$ cat config.mk
export PLATFORM = asap7
export DESIGN_NAME = ram_port_arbiter_flat
export DESIGN_NICKNAME = d
export VERILOG_FILES = /design/src/rtl/ram_port_arbiter_if.sv /design/src/rtl/ram_port_arbiter.sv /design/src/flat_wrapper.sv
export SDC_FILE = /design/constraint.sdc
export NUM_CORES = 1
export LEC_CHECK = 0
export BUFFER_PORTS_ARGS = -buffer_cell BUFx4_ASAP7_75t_R
export CORE_ASPECT_RATIO = 1.75
export CORE_MARGIN = 1.5
export CORE_UTILIZATION = 58
export CORNER = TC
export DETAILED_ROUTE_END_ITERATION = 12
export PLACE_DENSITY = 0.82
export SKIP_LAST_GASP = 1
export SYNTH_ARGS = -nofsm -noshare
export SYNTH_HDL_FRONTEND = slang
export SYNTH_SLANG_ARGS = --single-unit
$ cat constraint.sdc
# times in ps, capacitances in fF
create_clock -name clk -period 355 [get_ports clk]
set_input_delay 17.75 -clock clk [delete_from_list [all_inputs] [get_ports clk]]
set_output_delay 17.75 -clock clk [all_outputs]
set_load 0.5 [all_outputs]
$ cat src/rtl/ram_port_arbiter_if.sv
// rtl/ram_port_arbiter_if.sv - two-requester word request/response bus for ram_port_arbiter
interface ram_port_arbiter_if #(
    parameter int WIDTH = 8,
    parameter int AW    = 2
);
    logic [1:0]         req_valid;
    logic [1:0]         req_ready;
    logic [1:0]         req_we;
    logic [2*AW-1:0]    req_addr;
    logic [2*WIDTH-1:0] req_wdata;
    logic [1:0]         rsp_valid;
    logic [WIDTH-1:0]   rsp_data;

    modport master (
        output req_valid, req_we, req_addr, req_wdata,
        input  req_ready, rsp_valid, rsp_data
    );

    modport slave (
        input  req_valid, req_we, req_addr, req_wdata,
        output req_ready, rsp_valid, rsp_data
    );
endinterface

$ cat src/rtl/ram_port_arbiter.sv
// rtl/ram_port_arbiter.sv - single-port RAM shared by two requesters (RAM_ARB_FIXED_PRIO_EN: fixed priority to requester 0)
module ram_port_arbiter #(
    parameter int WIDTH = 8,
    parameter int DEPTH = 4,
    parameter int AW    = (DEPTH > 1) ? $clog2(DEPTH) : 1
) (
    input  logic               clk,
    input  logic               rst,
    ram_port_arbiter_if.slave  bus,
    output logic               init_done
);
    typedef enum logic {ST_INIT, ST_RUN} state_t;

    localparam logic [AW-1:0] LAST    = AW'(DEPTH - 1);
    localparam logic [AW:0]   DEPTH_W = (AW + 1)'(DEPTH);

    state_t           state, state_nxt;
    logic [AW-1:0]    wcnt;
    logic [WIDTH-1:0] mem [DEPTH];

    logic             gnt_any;
    logic             gnt_idx;
    logic [1:0]       ready;
    logic [AW-1:0]    sel_addr;
    logic [WIDTH-1:0] sel_wdata;
    logic             sel_we;
    logic             sel_in_range;
    logic [1:0]       rsp_valid_q;
    logic [WIDTH-1:0] rsp_data_q;

`ifndef RAM_ARB_FIXED_PRIO_EN
    logic             rr_last;
`endif

    // Next state and the single grant for this cycle
    always_comb begin
        state_nxt = state;
        gnt_any   = 1'b0;
        gnt_idx   = 1'b0;
        case (state)
            ST_INIT: begin
                if (wcnt == LAST) state_nxt = ST_RUN;
            end
            ST_RUN: begin
                if (bus.req_valid == 2'b11) begin
                    gnt_any = 1'b1;
`ifdef RAM_ARB_FIXED_PRIO_EN
                    gnt_idx = 1'b0;
`else
                    gnt_idx = ~rr_last;
`endif
                end else if (bus.req_valid[0]) begin
                    gnt_any = 1'b1;
                    gnt_idx = 1'b0;
                end else if (bus.req_valid[1]) begin
                    gnt_any = 1'b1;
                    gnt_idx = 1'b1;
                end
            end
            default: state_nxt = ST_INIT;
        endcase
        ready = gnt_any ? (gnt_idx ? 2'b10 : 2'b01) : 2'b00;
    end

    // Route the granted requester's command to the RAM port
    always_comb begin
        sel_addr     = gnt_idx ? bus.req_addr[2*AW-1:AW] : bus.req_addr[AW-1:0];
        sel_wdata    = gnt_idx ? bus.req_wdata[2*WIDTH-1:WIDTH] : bus.req_wdata[WIDTH-1:0];
        sel_we       = bus.req_we[gnt_idx];
        sel_in_range = ({1'b0, sel_addr} < DEPTH_W);
    end

    // Control state, arbitration history and registered read response
    always_ff @(posedge clk or posedge rst) begin
        if (rst) begin
            state       <= ST_INIT;
            wcnt        <= '0;
            rsp_valid_q <= 2'b00;
            rsp_data_q  <= '0;
`ifndef RAM_ARB_FIXED_PRIO_EN
            rr_last     <= 1'b1;
`endif
        end else begin
            state <= state_nxt;
            if (state == ST_INIT && wcnt != LAST) wcnt <= wcnt + 1'b1;
            rsp_valid_q <= 2'b00;
            if (gnt_any) begin
`ifndef RAM_ARB_FIXED_PRIO_EN
                rr_last <= gnt_idx;
`endif
                if (!sel_we) begin
                    rsp_valid_q <= ready;
                    rsp_data_q  <= sel_in_range ? mem[sel_addr] : '0;
                end
            end
        end
    end

    // RAM write port: zero-fill during INIT, granted in-range writes in RUN
    always_ff @(posedge clk) begin
        if (state == ST_INIT) begin
            mem[wcnt] <= '0;
        end else if (gnt_any && sel_we && sel_in_range) begin
            mem[sel_addr] <= sel_wdata;
        end
    end

    assign bus.req_ready = ready;
    assign bus.rsp_valid = rsp_valid_q;
    assign bus.rsp_data  = rsp_data_q;
    assign init_done     = (state == ST_RUN);
endmodule

$ cat src/flat_wrapper.sv
// flat-port wrapper written by rule: the top's interface ports become plain ports
module ram_port_arbiter_flat 
#(
    parameter int WIDTH = 8,
    parameter int DEPTH = 4,
    parameter int AW    = (DEPTH > 1) ? $clog2(DEPTH) : 1
)
  (clk, rst, init_done, bus_req_valid, bus_req_we, bus_req_addr, bus_req_wdata, bus_req_ready, bus_rsp_valid, bus_rsp_data);
  ram_port_arbiter_if #(.WIDTH(WIDTH), .AW(AW)) bus_i ();
  input  logic clk;
  input  logic rst;
  output logic init_done;
  input wire logic [$bits(bus_i.req_valid)-1:0] bus_req_valid;
  input wire logic [$bits(bus_i.req_we)-1:0] bus_req_we;
  input wire logic [$bits(bus_i.req_addr)-1:0] bus_req_addr;
  input wire logic [$bits(bus_i.req_wdata)-1:0] bus_req_wdata;
  output wire logic [$bits(bus_i.req_ready)-1:0] bus_req_ready;
  output wire logic [$bits(bus_i.rsp_valid)-1:0] bus_rsp_valid;
  output wire logic [$bits(bus_i.rsp_data)-1:0] bus_rsp_data;
  assign bus_i.req_valid = bus_req_valid;
  assign bus_i.req_we = bus_req_we;
  assign bus_i.req_addr = bus_req_addr;
  assign bus_i.req_wdata = bus_req_wdata;
  assign bus_req_ready = bus_i.req_ready;
  assign bus_rsp_valid = bus_i.rsp_valid;
  assign bus_rsp_data = bus_i.rsp_data;
  ram_port_arbiter #(.WIDTH(WIDTH), .DEPTH(DEPTH), .AW(AW)) u_core (.clk(clk), .rst(rst), .bus(bus_i), .init_done(init_done));
endmodule
Word level (Yosys, flattened, before mapping)
Memories as Yosys holds them, arrays and structs flattened. A register that Yosys moved wholly into a read port is not among the register bits.
Index checks and enable logic that the tools add are counted.
{"block": "classes", "n_lt_le_gt_ge": 1, "bitwise": 3, "eq_ne": 3, "n_reduce_logical": 4, "addsub": 1, "n_mux": 24}
{"operator": "$mux W1", "n": 16}
{"operator": "$mux W8", "n": 2}
{"operator": "$mux W2", "n": 6}
{"operator": "$reduce_or A8 Y1", "n": 1}
{"operator": "$eq A2 B2 Y1 const B", "n": 2}
{"operator": "$not A1 Y1", "n": 3}
{"operator": "$add A2 B1 Y2 const B", "n": 1}
{"operator": "$logic_and A1 B1 Y1", "n": 2}
{"operator": "$lt A1 B2 Y1 const B", "n": 1}
{"operator": "$ne A2 B2 Y1 const B", "n": 1}
{"operator": "$reduce_and A2 Y1", "n": 1}
{"block": "totals", "word_cells": 41, "n_memories": 1, "out_inout_bits": 13, "ramBits": 32, "register_bits": 6, "in_bits": 26}
{"memory": "u_core.mem", "depth": 4, "word_bits": 8, "read_ports": 1, "rd_clocked_by_memory_dff": 1, "write_ports": 1, "line": "ram_port_arbiter.sv:19", "source": "logic [WIDTH-1:0] mem [DEPTH];"}

Depth between registers and ports, before layout
Gate-level depths: netlist of run 1.
{"block": "logic_depth", "depth_word": 12, "mapped_depth": 9, "mapped_depth_nobuf": 7}

Worst setup path before layout of run 1
Ideal clock, no wire load.
{"block": "synth_path", "path_kind": "register to register", "startpoint": "register u_core.rr_last", "endpoint": "memory u_core.mem[0][6]", "synth_period_minus_slack_ps": 289.9, "arrival_time_ps": 272.9, "path_stages_with_launch": 9, "setup_time_ps": 17.0, "setup_slack_ps": 65.1, "required_time_ps": 338.0, "n_path_buf": 2, "cell_sequence": "DFFASRHQNx1 -> NAND2x1 -> AND3x1 -> OA21x2 -> BUFx3 -> AND3x1 -> BUFx3 -> AND2x4 -> AO21x2"}
{"block": "synth_via", "elab_chain_len": 11, "word_cells_on_any_way": 15, "classes_between": "12 x mux; 1 x bitwise; 2 x reduce/logical"}
{"element": "start, declared", "line": "ram_port_arbiter.sv:32", "source": "logic rr_last;"}
{"element": "start signal, assigned", "line": "ram_port_arbiter.sv:89", "source": "rr_last <= gnt_idx;"}
{"element": "$not A1 Y1 *", "line": "ram_port_arbiter.sv:50", "source": "gnt_idx = ~rr_last;"}
{"element": "$mux W1 *", "line": "ram_port_arbiter.sv:45", "source": "if (bus.req_valid == 2'b11) begin"}
{"element": "$mux W1 *", "line": "ram_port_arbiter.sv:40", "source": "case (state)"}
{"element": "$mux W1 (implied by the code) (2 in a row)", "line": "ram_port_arbiter.sv:69", "source": "sel_we = bus.req_we[gnt_idx];"}
{"element": "$logic_and A1 B1 Y1", "line": "ram_port_arbiter.sv:103", "source": "end else if (gnt_any && sel_we && sel_in_range) begin"}
{"element": "$mux W1", "line": "ram_port_arbiter.sv:103"}
{"element": "$mux W1", "line": "ram_port_arbiter.sv:101", "source": "if (state == ST_INIT) begin"}
{"element": "$mux W1 (implied by the code)", "line": "ram_port_arbiter.sv:104", "source": "mem[sel_addr] <= sel_wdata;"}
{"element": "$reduce_or A8 Y1 (no line)"}
{"element": "$mux W8 (no line) (tied with other cells)"}
{"element": "end, declared", "line": "ram_port_arbiter.sv:19"}
Mark *: on every way between the ends. The rest lies on a longest branch, timed or not. The select of a mux whose other input is x is not followed.

Worst setup path after layout of run 1
{"block": "layout_path", "startpoint": "register u_core.rr_last", "endpoint": "register u_core.rsp_data_q[1] (netlist: u_core.bus.rsp_data[1]) (read register of u_core.mem)"}
{"block": "layout_via", "elab_chain_len": 7, "word_cells_on_any_way": 8, "classes_between": "5 x mux; 2 x bitwise; 1 x reduce/logical"}
{"element": "$not A1 Y1 *", "line": "ram_port_arbiter.sv:50"}
{"element": "$mux W1 *", "line": "ram_port_arbiter.sv:45"}
{"element": "$mux W1 *", "line": "ram_port_arbiter.sv:40"}
{"element": "$mux W1 (implied by the code) (2 in a row)", "line": "ram_port_arbiter.sv:69"}
{"element": "$not A1 Y1 (no line)"}
{"element": "$reduce_and A2 Y1 (no line)"}
{"element": "end, declared", "line": "ram_port_arbiter.sv:29", "source": "logic [WIDTH-1:0] rsp_data_q;"}
Marks and branches as above.
A chain may end at the register's enable or synchronous reset.

==> results by group, run 1 <==
STA
  – RSZ-0062 raised after global routing: no
  – Fmax: just over 3000 MHz
  – Setup-failing EPs final: 0
  – Fin. max-slew vios: 0
  – Final Cycle Share: 0.9086
  – Final worst slack: between 30 and 40 ps
  – Endpoints failing hold: 0
  – Worst Skew: a little under 5 ps
  – Max_slew headroom: 0.6113
  – Worst Tran Pin Value: 124.4 ps
  – Post-layout min period: approximately 320 ps
  – Setup TNS Final: 0 ps

Clocking
  – Clk sinks: 46
  – Worst-skew pair later-pin latency: roughly 56 ps
  – Post-CTS Resized: 0
  – Hold_buf cts: 6
  – CTS tree: built
  – Num CTS Buffers: 5
  – Post-CTS Setup Bufs: 0
  – Clk slew on worst S/H paths: between 30 and 40 ps
  – Max Buffers Root-to-Sink: 2
  – Number of H-tree levels: 2
  – Clock Tree Root: BUFx2

Routing
  – DR vias: between 2k and 3k
  – Vias per cell: ~6.3
  – Final wirelength: between 700 and 800 microns
  – TritonRoute pass-1 iters: 4
  – DRT iter0 DRCs: 44
  – Final ANT Viol Nets: 0
  – Wire per inst: 1.773 microns
  – Residual DRC: 0

Setup path
  – CP delay by family, top: simple AND/OR/NAND/NOR gates
  – CP max-delay cell: DFFASRHQNx1
  – WP buf/inv: 2
  – Critical Path Max Stage Delay: around 80 ps
  – Crit-path cells: INVx1 > AO211x2 > BUFx3 > NAND2x1 > AND2x2 > NOR2x1 > AO222x2
  – Crit. End Element: flop
  – Critical path data required time: ~400 ps
  – Worst setup SP type: flop
  – Worst-path maximum fanout: 12
  – Critical path class: reg -> reg
  – Arrival @ worst endpoint: between 300 and 400 ps

Global route
  – Grt total ovfl: 0
  – First-pass GRT wire length: approximately 1200 microns
  – Vias in the first global route: between 2k and 2.5k
  – Largest net degree at the start of global routing: 17
  – Total track usage: 0.07692

Die
  – Die ar.: around 120 sq um
  – DIE HEIGHT: about 14 microns
  – Initial core utilization: 0.6005
  – Rows: 38
  – Placeable Area: a little over 60 sq um
  – Die width: roughly 9.0 microns
  – I/O pin total: 39

Placement
  – Detailed Place HPWL: 585.9 microns
  – Buffers on Ports: 38
  – Placement Setup Slack: 41.59 ps
  – Placed cells: 391
  – Post-DP Area: ~42 sq um
  – Gp weighted congestion: between 0.5 and 0.6

Yosys
  – Yosys reg bits: 46
  – Yosys warnings: 1
  – Sequential area share after synthesis: 0.4000
  – Synth cell types: 29
  – Synthesized area: approximately 37 sq um
  – Synth Area per Inst: approximately 0.13 sq um
  – Synthesized instance count: approximately 280

Cells and area
  – Layout Cells excl Fill: 405
  – Commonest non-fill, non-tap cell in the layout: AND3x1
  – Design area: 43.07 sq um
  – Area growth, synth to finish: 17.69%
  – Share of cells above drive strength 1: 0.3769
  – ANT cells: 0
  – Most frequent cells in the layout: 45 x AND3x1, 38 x BUFx4, 32 x DFFHQNx1, 26 x INVx1, 21 x AND2x2
  – Final #Nets: approximately 350

Pwr
  – Tot Pwr: 0.4686 mW
  – Power density cells: approximately 11,000 mW/mm^2
  – Int Power: between 0.3 and 0.4 mW
  – VDD IR max: roughly 2.8 mV
  – Static leakage: approximately 35 nW
  – Seq pwr share: 0.492
  – Net Switching: 0.1393 mW
  – Switching Fraction: 0.2972
  – Logic gate share of total power: 0.334
  – Power share of the clock group: 0.174

Min path
  – HP Class: in -> reg

Status
  – Outcome: complete, no violations

Run
  – Number of max-cap violations: 0
[per-stage QoR]
step / hold WS, ps / util
finish: 6.465 / 0.7067
global placement: 54.07 / 0.6871
global route: 4.076 / 0.7067
detailed placement: 54.70 / 0.6871
CTS: 5.818 / 0.7067
floorplan: 23.15 / -
[final cells by class]
cell class / count / area (sq um)
multi-input combinational: 183 / 18.72
clock buffer: 8 / 0.7582
inverter: 28 / 1.283
timing repair buffer: 50 / 4.841
tap: 76 / 2.216
sequential: 46 / 14.64
tie: 14 / 0.6124
fill: 310 / 17.88
[cells in the mapped netlist]
master,count,area [sq um]
OA211x2,1,0.1166
AO31x2,1,0.2333
AO21x1,19,1.662
AO211x2,1,0.2333
TIEHIx1,1,0.04374
BUFx2,7,0.5103
NAND2x1,5,0.4374
DFFHQNx1,32,9.331
OAI21x1,10,1.166
AND3x1,45,3.937
AND4x2,1,0.1166
BUFx6f,6,0.8748
NOR2x1,18,1.575
DFFASRHQNx1,14,5.307
OR3x1,1,0.08748
AND2x4,2,0.2916
OR5x1,1,0.1166
AO21x2,8,0.8165
INVx1,26,1.137
BUFx3,6,0.5249
NAND2x2,4,0.5832
AOI211x1,1,0.1750
AND2x2,21,1.837
INVx4,1,0.08748
AOI21x1,17,1.983
INVx2,1,0.05832
AO222x2,7,1.225
OA21x2,18,1.837
AO221x1,2,0.2916
[path summary, 6_finish.rpt]
kind | start | to | slack (ps) | cells past startpoint
hold / removal | bus_req_we[1] | u_core.bus.rsp_valid[1]$_DFF_PP0_ | 6 | 4
max in group asynchronous | rst | u_core.rr_last$_DFFE_PP1P_ | 286 | 3
hold reg to reg | u_core.wcnt[0]$_DFFE_PP0P_ | u_core.wcnt[0]$_DFFE_PP0P_ | 60 | 1
setup / recovery | u_core.rr_last$_DFFE_PP1P_ | u_core.bus.rsp_data[1]$_DFFE_PP0P_ | 32 | 7
min in group asynchronous | rst | u_core.bus.rsp_data[4]$_DFFE_PP0P_ | 9 | 3
setup reg to reg | u_core.rr_last$_DFFE_PP1P_ | u_core.bus.rsp_data[1]$_DFFE_PP0P_ | 32 | 7
[kinds of logic (layout without fill, tap and decap cells)]
family	count (synthesis)	after routing	synth area share
compound gates	85	85	0.2661
buf+inv	47	86	0.08725
flops	46	46	0.4000
other cells	1	14	0.001195
simple gates	98	98	0.2454
[registers in the layout (all words and copies together) (netlist names)]
register              count
u_core.init_done          1
u_core.rr_last            1
u_core.bus.rsp_valid      2
u_core.bus.rsp_data       8
u_core.wcnt               2
u_core.mem               32
[per-layer routing]
| metal | vias to the layer above | routed length, microns | global-route usage |
|---|---|---|---|
| M5 | 0 | 24 | 0.02541 |
| M7 | - | 0 | 0 |
| M6 | 0 | 0 | 0 |
| M3 | 134 | 401 | 0.1797 |
| M4 | 19 | 44 | 0.02177 |
| M1 | 1035 | - | - |
| M2 | 1370 | 247 | 0.1425 |
[power groups by stage]
stage                     Clock, mW  Combinational, mW  Sequential [mW]
after floorplan                   0              0.124            0.235
after detailed placement          0              0.155            0.238
after global placement            0              0.153            0.237
after CTS                    0.0814              0.157            0.231
final                        0.0816              0.156            0.231
after global routing         0.0862              0.164            0.233
[worst min-delay path: stages]
cell	delay [ps]
BUFx2	13
BUFx4	22
INVx1	10
AND2x2	21
Note: power is estimated with default switching activity, not from simulation.
==> run 2: changes to the inputs <==
--- a/config.mk
+++ b/config.mk
@@ -5,13 +5,15 @@
 export SDC_FILE = /design/constraint.sdc
 export NUM_CORES = 1
 export LEC_CHECK = 0
+export ABC_AREA = 1
 export BUFFER_PORTS_ARGS = -buffer_cell BUFx4_ASAP7_75t_R
+export CAP_MARGIN = 20
 export CORE_ASPECT_RATIO = 1.75
 export CORE_MARGIN = 1.5
-export CORE_UTILIZATION = 58
+export CORE_UTILIZATION = 60
 export CORNER = TC
 export DETAILED_ROUTE_END_ITERATION = 12
-export PLACE_DENSITY = 0.82
+export PLACE_DENSITY = 0.83
 export SKIP_LAST_GASP = 1
 export SYNTH_ARGS = -nofsm -noshare
 export SYNTH_HDL_FRONTEND = slang
==> run 2 against run 1 <==
Against the previous run:
- global-route usage fell by 0.52 points
- core utilization rose by 1.3 points
- setup slack got worse by 18 ps
- die area is 20% higher
- maximum frequency down 5.4%
- area after synthesis is 33% higher
- first-iteration DRC count grew 27%
- sequential power shrank 19%
- clock power up 17%
- sequential share of layout area fell by 8.0 points
- non-clock buffer count increased by 11
- largest power group unchanged
==> results by group, run 2 <==
Min path
  – HP Class: in -> async

Die
  – Rows: 43 (+13%)
  – Placeable Area: 78.37 sq um (+29%)
  – I/O pin total: 39 (unchanged)
  – Initial core utilization: 0.6206 (+0.02016)
  – DIE HEIGHT: 14.91 microns (+10%)
  – Die width: 9.806 microns (+8.9%)
  – Die ar.: 146.2 sq um (+20%)

Cells and area
  – Max FFs per register: 32 (unchanged)
  – Most frequent cells in the layout: 54 x INVx1, 48 x OAI21x1, 43 x BUFx4, 35 x NAND2x2, 32 x DFFHQNx1
  – Final Util: 0.7194 (+0.01274)
  – Fillers: 407 (+31%)
  – Commonest non-fill, non-tap cell in the layout: INVx1
  – Layout Cells excl Fill: 500 (+23%)
  – Area growth, synth to finish: 15.92%
  – ANT cells: 0 (unchanged)
  – Share of cells above drive strength 1: 0.3744 (-0.002504)
  – Biggest register: u_core.mem
  – Final #Nets: 439 (+24%)

Run
  – Number of max-cap violations: 0 (unchanged)

Global route
  – First-pass GRT wire length: 1365 microns (+16%)
  – Vias in the first global route: 2,982 (+21%)
  – Grt total ovfl: 0 (unchanged)
  – Total track usage: 0.07173 (-0.005189)
  – Largest net degree at the start of global routing: 21 (+4)

Placement
  – Placement Setup Slack: 17.22 ps (-24.36 ps)
  – Detailed Place HPWL: 667.7 microns (+14%)
  – Placed cells: 487 (+25%)
  – Buffers on Ports: 38 (unchanged)
  – Gp weighted congestion: 0.5628 (+1.3%)

Yosys
  – Yosys warnings: 1 (unchanged)
  – Synthesized area: 48.64 sq um (+33%)
  – Async set or reset register ratio after synthesis: 0.3043 (unchanged)
  – Yosys reg bits: 46 (unchanged)
  – Top-count cell post-synth: INVx1
  – Synth Area per Inst: 0.1378 sq um (+4.3%)
  – Top area cells in the synthesized netlist: DFFHQNx1 19%, OAI21x1 12%, DFFASRHQNx1 11%
  – Largest area contributor in the netlist: DFFHQNx1
  – Share of the synthesized area in the top cell type: 0.1918 (-0.06313)
  – Synth cell types: 23 (-21%)
  – Top post-synthesis cells by count: 54 x INVx1, 48 x OAI21x1, 35 x NAND2x2
  – Primary FF master, synth: DFFHQNx1
  – Sequential area share after synthesis: 0.3010 (-0.09904)
  – Synthesized instance count: 353 (+27%)

Setup path
  – R2R setup slack: 14 ps (-18 ps)
  – Worst setup SP type: flop
  – CP max-delay cell: DFFASRHQNx1
  – Critical path data required time: 401 ps (+6 ps)
  – Crit-path cells: BUFx3 > INVx8 > NAND2x2 > NOR2x2 > NAND2x2 > NAND2x2 > INVx4 > NAND2x2 > NAND2x2 > BUFx6f > OAI21x1 > NAND2x2
  – CP most frequent cell: NAND2x2
  – Critical Path Max Stage Delay: 59 ps (-20 ps)
  – Crit. End Element: flop
  – Arrival @ worst endpoint: 387 ps (+25 ps)
  – Critical path class: reg -> reg
  – Worst-path maximum fanout: 16 (+4)

Pwr
  – Power density cells: 7922 mW/mm^2 (-27%)
  – Static leakage: 44.92 nW (+29%)
  – VDD IR max: 2.738 mV (-3.5%)

STA
  – Worst Tran Pin Value: 132.2 ps (+7.796 ps)
  – RSZ-0062 raised after global routing: no
  – Hold slack: 8.101 ps (+1.637 ps)
  – Final Cycle Share: 0.9603 (+0.05166)
  – Fmax: 2933 MHz (-5.4%)
  – Endpoints failing hold: 0 (unchanged)
  – Fin. max-slew vios: 0 (unchanged)
  – Final worst slack: 14.09 ps (-18.34 ps)
  – Max_slew headroom: 0.5869 (-0.02436)
  – Setup TNS Final: 0 ps (unchanged)
  – Setup-failing EPs final: 0 (unchanged)
  – Worst Skew: 3.454 ps (-1.502 ps)
  – Post-layout min period: 340.9 ps (+18.34 ps)

Routing
  – Vias per cell: 5.880 (-6.9%)
  – Wire per inst: 1.628 microns (-8.2%)
  – DR vias: 2,940 (+15%)
  – Residual DRC: 0 (unchanged)
  – Final ANT Viol Nets: 0 (unchanged)
  – TritonRoute pass-1 iters: 2 (-2)
  – Final wirelength: 814 microns (+13%)
  – DRT iter0 DRCs: 56 (+27%)

Status
  – Outcome: complete, no violations

Clocking
  – Max Buffers Root-to-Sink: 2 (unchanged)
  – Number of H-tree levels: 2 (unchanged)
  – CTS tree: built
  – Post-CTS Resized: 0 (unchanged)
  – Clock Tree Root: BUFx4
  – Worst-skew pair later-pin latency: 58 ps (+2 ps)
  – Clk slew on worst S/H paths: 30 ps (-10 ps)
  – Num CTS Buffers: 5 (unchanged)
  – Clk sinks: 46 (unchanged)
run 2: cell types whose count changed after synthesis, moves of 20 or more:
cell / before / now
NAND2x2: 4 / 35
NAND3x1: 0 / 20
AND3x1: 45 / 8
NAND2x1: 5 / 25
OAI21x1: 10 / 48
INVx1: 26 / 54
run 2: worst paths after layout:
| kind | from | end | depth (start not counted) |
|---|---|---|---|
| worst max-delay path | u_core.init_done$_DFF_PP0_ | u_core.mem[1][7]$_DFFE_PP_ | 12 |
| worst min-delay path | rst | u_core.bus.rsp_data[0]$_DFFE_PP0P_ | 3 |
| worst max register to register | u_core.init_done$_DFF_PP0_ | u_core.mem[1][7]$_DFFE_PP_ | 12 |
| worst min register to register | u_core.mem[2][4]$_DFFE_PP_ | u_core.mem[2][4]$_DFFE_PP_ | 3 |
| max in group asynchronous | rst | u_core.rr_last$_DFFE_PP1P_ | 3 |
| min in group clk | bus_req_we[1] | u_core.bus.rsp_valid[1]$_DFF_PP0_ | 4 |
run 2: per-layer routing:
metal	wire, microns	global-route usage	share of wire	vias up
M6	0	0	0	0
M7	0	0	0	-
M3	485	0.1729	0.60	75
M5	36	0.02800	0.044	0
M4	34	0.01667	0.042	27
M1	-	-	-	1214
M2	256	0.1252	0.31	1624
run 2: cell families after synthesis:
group           share of synthesized area
flops                              0.3010
buf+inv                            0.1070
compound gates                     0.2260
other cells                     0.0008993
simple gates                       0.3651
run 2: worst max-delay path, delay by kind of cell (launching register included):
kind                   cells  cell delay (ps)
AO/OA/AOI/OAI              1               18
buffers and inverters      4              102
AND/OR/NAND/NOR            7              138
flip-flops                 1               59
run 2: layout make-up:
cell class              count  area (sq um)  area share
multi-input cells         229         28.75      0.5100
flip-flops and latches     46         14.64      0.2596
repair buffers             61         6.371      0.1130
inverters                  56         2.595     0.04603
well taps                  86         2.508     0.04448
clock buffers               6        0.7144     0.01267
tie cells                  14        0.6124     0.01086
clock inverters             2        0.1895    0.003362
run 2: power breakdown:
group	internal [mW]	leakage, nW	switching (mW)
Clock	0.0407	1.13	0.0550
Combinational	0.0690	34.1	0.0955
Sequential	0.178	9.65	0.00875
run 2: what timing repair did:
action,4_1_cts,5_1_grt
hold buffers,2,1
endpoints found under the setup margin,0,1
setup buffers,0,2
hold endpoints to repair,14,1
run 2: per-stage QoR:
stage | power (mW) | cell area, sq um
after floorplan | 0.3261 | 49.21
after global placement | 0.3554 | 55.08
after detailed placement | 0.3577 | 55.08
after CTS | 0.4479 | 56.13
after global routing | 0.4611 | 56.38
final | 0.4467 | 56.38
==> run 3: changes to the inputs <==
--- a/config.mk
+++ b/config.mk
@@ -9,7 +9,6 @@
 export BUFFER_PORTS_ARGS = -buffer_cell BUFx4_ASAP7_75t_R
 export CAP_MARGIN = 20
 export CORE_ASPECT_RATIO = 1.75
-export CORE_MARGIN = 1.5
 export CORE_UTILIZATION = 60
 export CORNER = TC
 export DETAILED_ROUTE_END_ITERATION = 12
==> constraint.sdc (replaced) <==
# times in ps, capacitances in fF
create_clock -name clk -period 315 [get_ports clk]
set_input_delay 15.75 -clock clk [delete_from_list [all_inputs] [get_ports clk]]
set_output_delay 15.75 -clock clk [all_outputs]
set_load 0.5 [all_outputs]
==> run 3 against run 2 <==
Against the previous run:
- the flow now finishes with violations (negative setup slack)
- critical path depth did not move
- maximum frequency is 7.4% higher
- hold slack worse by 2.1 ps
- power rose by 19%
- global-route usage rose by 2.0 points
- flip-flop and latch count stayed put
- sequential share of layout area shrank 2.1 points
- via count is 8.5% higher
- routed wire length is 16% higher
- register-to-register slack worse by 16 ps
- first-iteration DRC count is 13% higher
- clock skew increased by 1.1 ps
- critical endpoint is now u_core.mem[2][0]$_DFFE_PP_
- largest power group is now combinational logic
==> results by group, run 3 (synthesis results as in run 2) <==
Cells and area
  – Share of cells above drive strength 1: 0.4318 (+0.05742)
  – ANT cells: 0 (unchanged)
  – Area growth, synth to finish: 26.20%
  – Fillers: 350 (-14%)
  – Max FFs per register: 32 (unchanged)
  – Commonest non-fill, non-tap cell in the layout: INVx1
  – Most frequent cells in the layout: 53 x INVx1, 48 x OAI21x1, 44 x BUFx4, 37 x NAND2x2, 32 x DFFHQNx1
  – Final #Nets: 465 (+5.9%)
  – Biggest register: u_core.mem

Pwr
  – Seq pwr share: 0.395 (-0.022)
  – Power density cells: 8692 mW/mm^2 (+9.7%)
  – Switching Fraction: 0.3518 (-0.004806)
  – Static leakage: 52.90 nW (+18%)
  – Tot Pwr: 0.5335 mW (+19%)
  – Power share of the clock group: 0.199 (-0.015)
  – Int Power: 0.3458 mW (+20%)
  – Logic gate share of total power: 0.407 (+0.039)
  – Net Switching: 0.1877 mW (+18%)
  – VDD IR max: 4.055 mV (+48%)

Setup path
  – Arrival @ worst endpoint: 364 ps (-24 ps)
  – Worst-path maximum fanout: 6 (-10)
  – Worst setup SP type: flop
  – Crit. End Element: flop
  – CP delay by family, top: simple AND/OR/NAND/NOR gates
  – Reg2reg path depth: 12 (unchanged)
  – Critical Path Max Stage Delay: 63 ps (+3 ps)
  – Number of stages on the worst setup path: 12 (unchanged)
  – Crit-path cells: BUFx6f > NOR2x2 > BUFx6f > NAND2x2 > NOR2x1 > OAI21x1 > NAND2x1 > NAND2x2 > BUFx6f > BUFx10 > NAND3x1 > NAND2x1
  – CP most frequent cell: BUFx6f
  – Critical path data required time: 361 ps (-40 ps)
  – Critical path class: reg -> reg
  – CP max-delay cell: DFFASRHQNx1
  – WP buf/inv: 4 (unchanged)

STA
  – Final Cycle Share: 1.007 (+0.04704)
  – RSZ-0062 raised after global routing: yes
  – Fin. max-slew vios: 0 (unchanged)
  – Worst Skew: 4.521 ps (+1.067 ps)
  – Setup-failing EPs final: 6 (+6)
  – Fmax: 3151 MHz (+7.4%)
  – Endpoints failing hold: 0 (unchanged)
  – Final worst slack: -2.313 ps (-16.40 ps)
  – Worst Tran Pin Value: 136.9 ps (+4.672 ps)
  – Max_slew headroom: 0.5723 (-0.01460)
  – Hold slack: 6.042 ps (-2.059 ps)
  – Post-layout min period: 317.3 ps (-23.60 ps)

Global route
  – Grt total ovfl: 0 (unchanged)
  – Vias in the first global route: 3,133 (+5.1%)
  – Total track usage: 0.09173 (+0.02000)
  – Largest net degree at the start of global routing: 19 (-9.5%)
  – First-pass GRT wire length: 1425 microns (+4.4%)

Clocking
  – CTS tree: built
  – Worst-skew pair later-pin latency: 59 ps (about the same)
  – Num CTS Buffers: 5 (unchanged)
  – Clock Tree Root: BUFx4
  – Clk sinks: 46 (unchanged)
  – Number of H-tree levels: 2 (unchanged)
  – Clk slew on worst S/H paths: 28 ps (-2 ps)
  – Max Buffers Root-to-Sink: 2 (unchanged)

Min path
  – Worst Hold Depth: 4
  – HP Class: in -> reg

Routing
  – TritonRoute pass-1 iters: 2 (unchanged)
  – Final wirelength: 942 microns (+16%)
  – Vias per cell: 6.067 (+3.2%)
  – Residual DRC: 0 (unchanged)
  – DR vias: 3,191 (+8.5%)
  – Routed wl M4: 44 microns (+29%)
  – DRT iter0 DRCs: 63 (+13%)
  – Wire per inst: 1.791 microns (+10%)
  – Max layer used: M5
  – Final ANT Viol Nets: 0 (unchanged)
  – M2 Routed Length: 282 microns (+10%)
  – M3 wire length: 587 microns (+21%)

Die
  – Placeable Area: 78.37 sq um (unchanged)
  – Die width: 8.806 microns (-10%)
  – DIE HEIGHT: 13.91 microns (-6.7%)
  – Die ar.: 122.5 sq um (-16%)
  – I/O pin total: 39 (unchanged)
  – Initial core utilization: 0.6206 (unchanged)
  – Rows: 43 (unchanged)

Run
  – Number of max-cap violations: 0 (unchanged)

Placement
  – Detailed Place HPWL: 691.2 microns (+3.5%)
  – Gp weighted congestion: 0.5566 (-1.1%)
  – Placement Setup Slack: -3.920 ps (-21.14 ps)
  – Buffers on Ports: 38 (unchanged)

Status
  – Failing checks: negative setup slack
  – Outcome: finished, violations left
run 3: cell count changes in the layout (fill, tap and decap cells not counted), moves of 2 or more:
cell	change
BUFx10	+3
BUFx3	+9
BUFx4f	+2
NAND2x2	+2
NAND3x1	-6
NAND2x1	-2
BUFx16f	+2
BUFx6f	+7
NAND3x2	+6
run 3: worst paths after layout:
| kind | start | to | slack [ps] |
|---|---|---|---|
| setup reg to reg | u_core.init_done$_DFF_PP0_ | u_core.mem[2][0]$_DFFE_PP_ | -2 |
| min in group asynchronous | rst | u_core.bus.rsp_data[3]$_DFFE_PP0P_ | 9 |
| setup / recovery | u_core.init_done$_DFF_PP0_ | u_core.mem[2][0]$_DFFE_PP_ | -2 |
| hold / removal | bus_req_we[1] | u_core.bus.rsp_valid[1]$_DFF_PP0_ | 6 |
| max in group asynchronous | rst | u_core.rr_last$_DFFE_PP1P_ | 243 |
| hold reg to reg | u_core.mem[1][3]$_DFFE_PP_ | u_core.mem[1][3]$_DFFE_PP_ | 61 |
run 3: layout make-up:
type	instances	area [sq um]	area share
inverters	56	2.610	0.04252
clock buffers	7	0.7873	0.01283
clock inverters	1	0.1021	0.001663
tie cells	14	0.6124	0.009976
multi-input cells	229	29.66	0.4831
repair buffers	87	10.47	0.1705
well taps	86	2.508	0.04086
flip-flops and latches	46	14.64	0.2385
run 3: what timing repair did:
| action | CTS | global route |
|---|---|---|
| resized for setup | 0 | 21 |
| pin swaps | 1 | 29 |
| endpoints found under the setup margin | 8 | 32 |
| setup buffers | 1 | 11 |
| hold buffers | 2 | 1 |
| endpoints found under the hold margin | 14 | 1 |
| cloned | 0 | 7 |
run 3: power by group through the flow:
| stage | logic [mW] | clock network (mW) | registers [mW] |
|---|---|---|---|
| floorplan | 0.155 | 0 | 0.216 |
| global placement | 0.194 | 0 | 0.217 |
| detailed placement | 0.196 | 0 | 0.218 |
| CTS | 0.197 | 0.107 | 0.211 |
| global route | 0.226 | 0.112 | 0.212 |
| finish | 0.217 | 0.106 | 0.211 |
run 3: per-layer routing:
metal	global-route usage	vias up
M4	0.01793	21
M7	0	-
M3	0.2254	136
M1	-	1261
M6	0	0
M2	0.1639	1773
M5	0.02949	0
run 3: through the flow:
| stage | TNS (ps) | cells | utilization | instance area, sq um |
|---|---|---|---|---|
| final | -7.567 | 526 | 0.7833 | 61.38 |
| after global placement | -1.203 | 496 | 0.7239 | 56.73 |
| after floorplan | -22.04 | 366 | - | 49.79 |
| after CTS | 0 | 507 | 0.7390 | 57.91 |
| after global routing | -293.2 | 526 | 0.7833 | 61.38 |
| after detailed placement | -15.01 | 496 | 0.7239 | 56.73 |
run 3: worst min-delay path, delay by kind of cell:
kind          cells  cell delay (ps)
buf+inv           3               42
simple gates      1               24
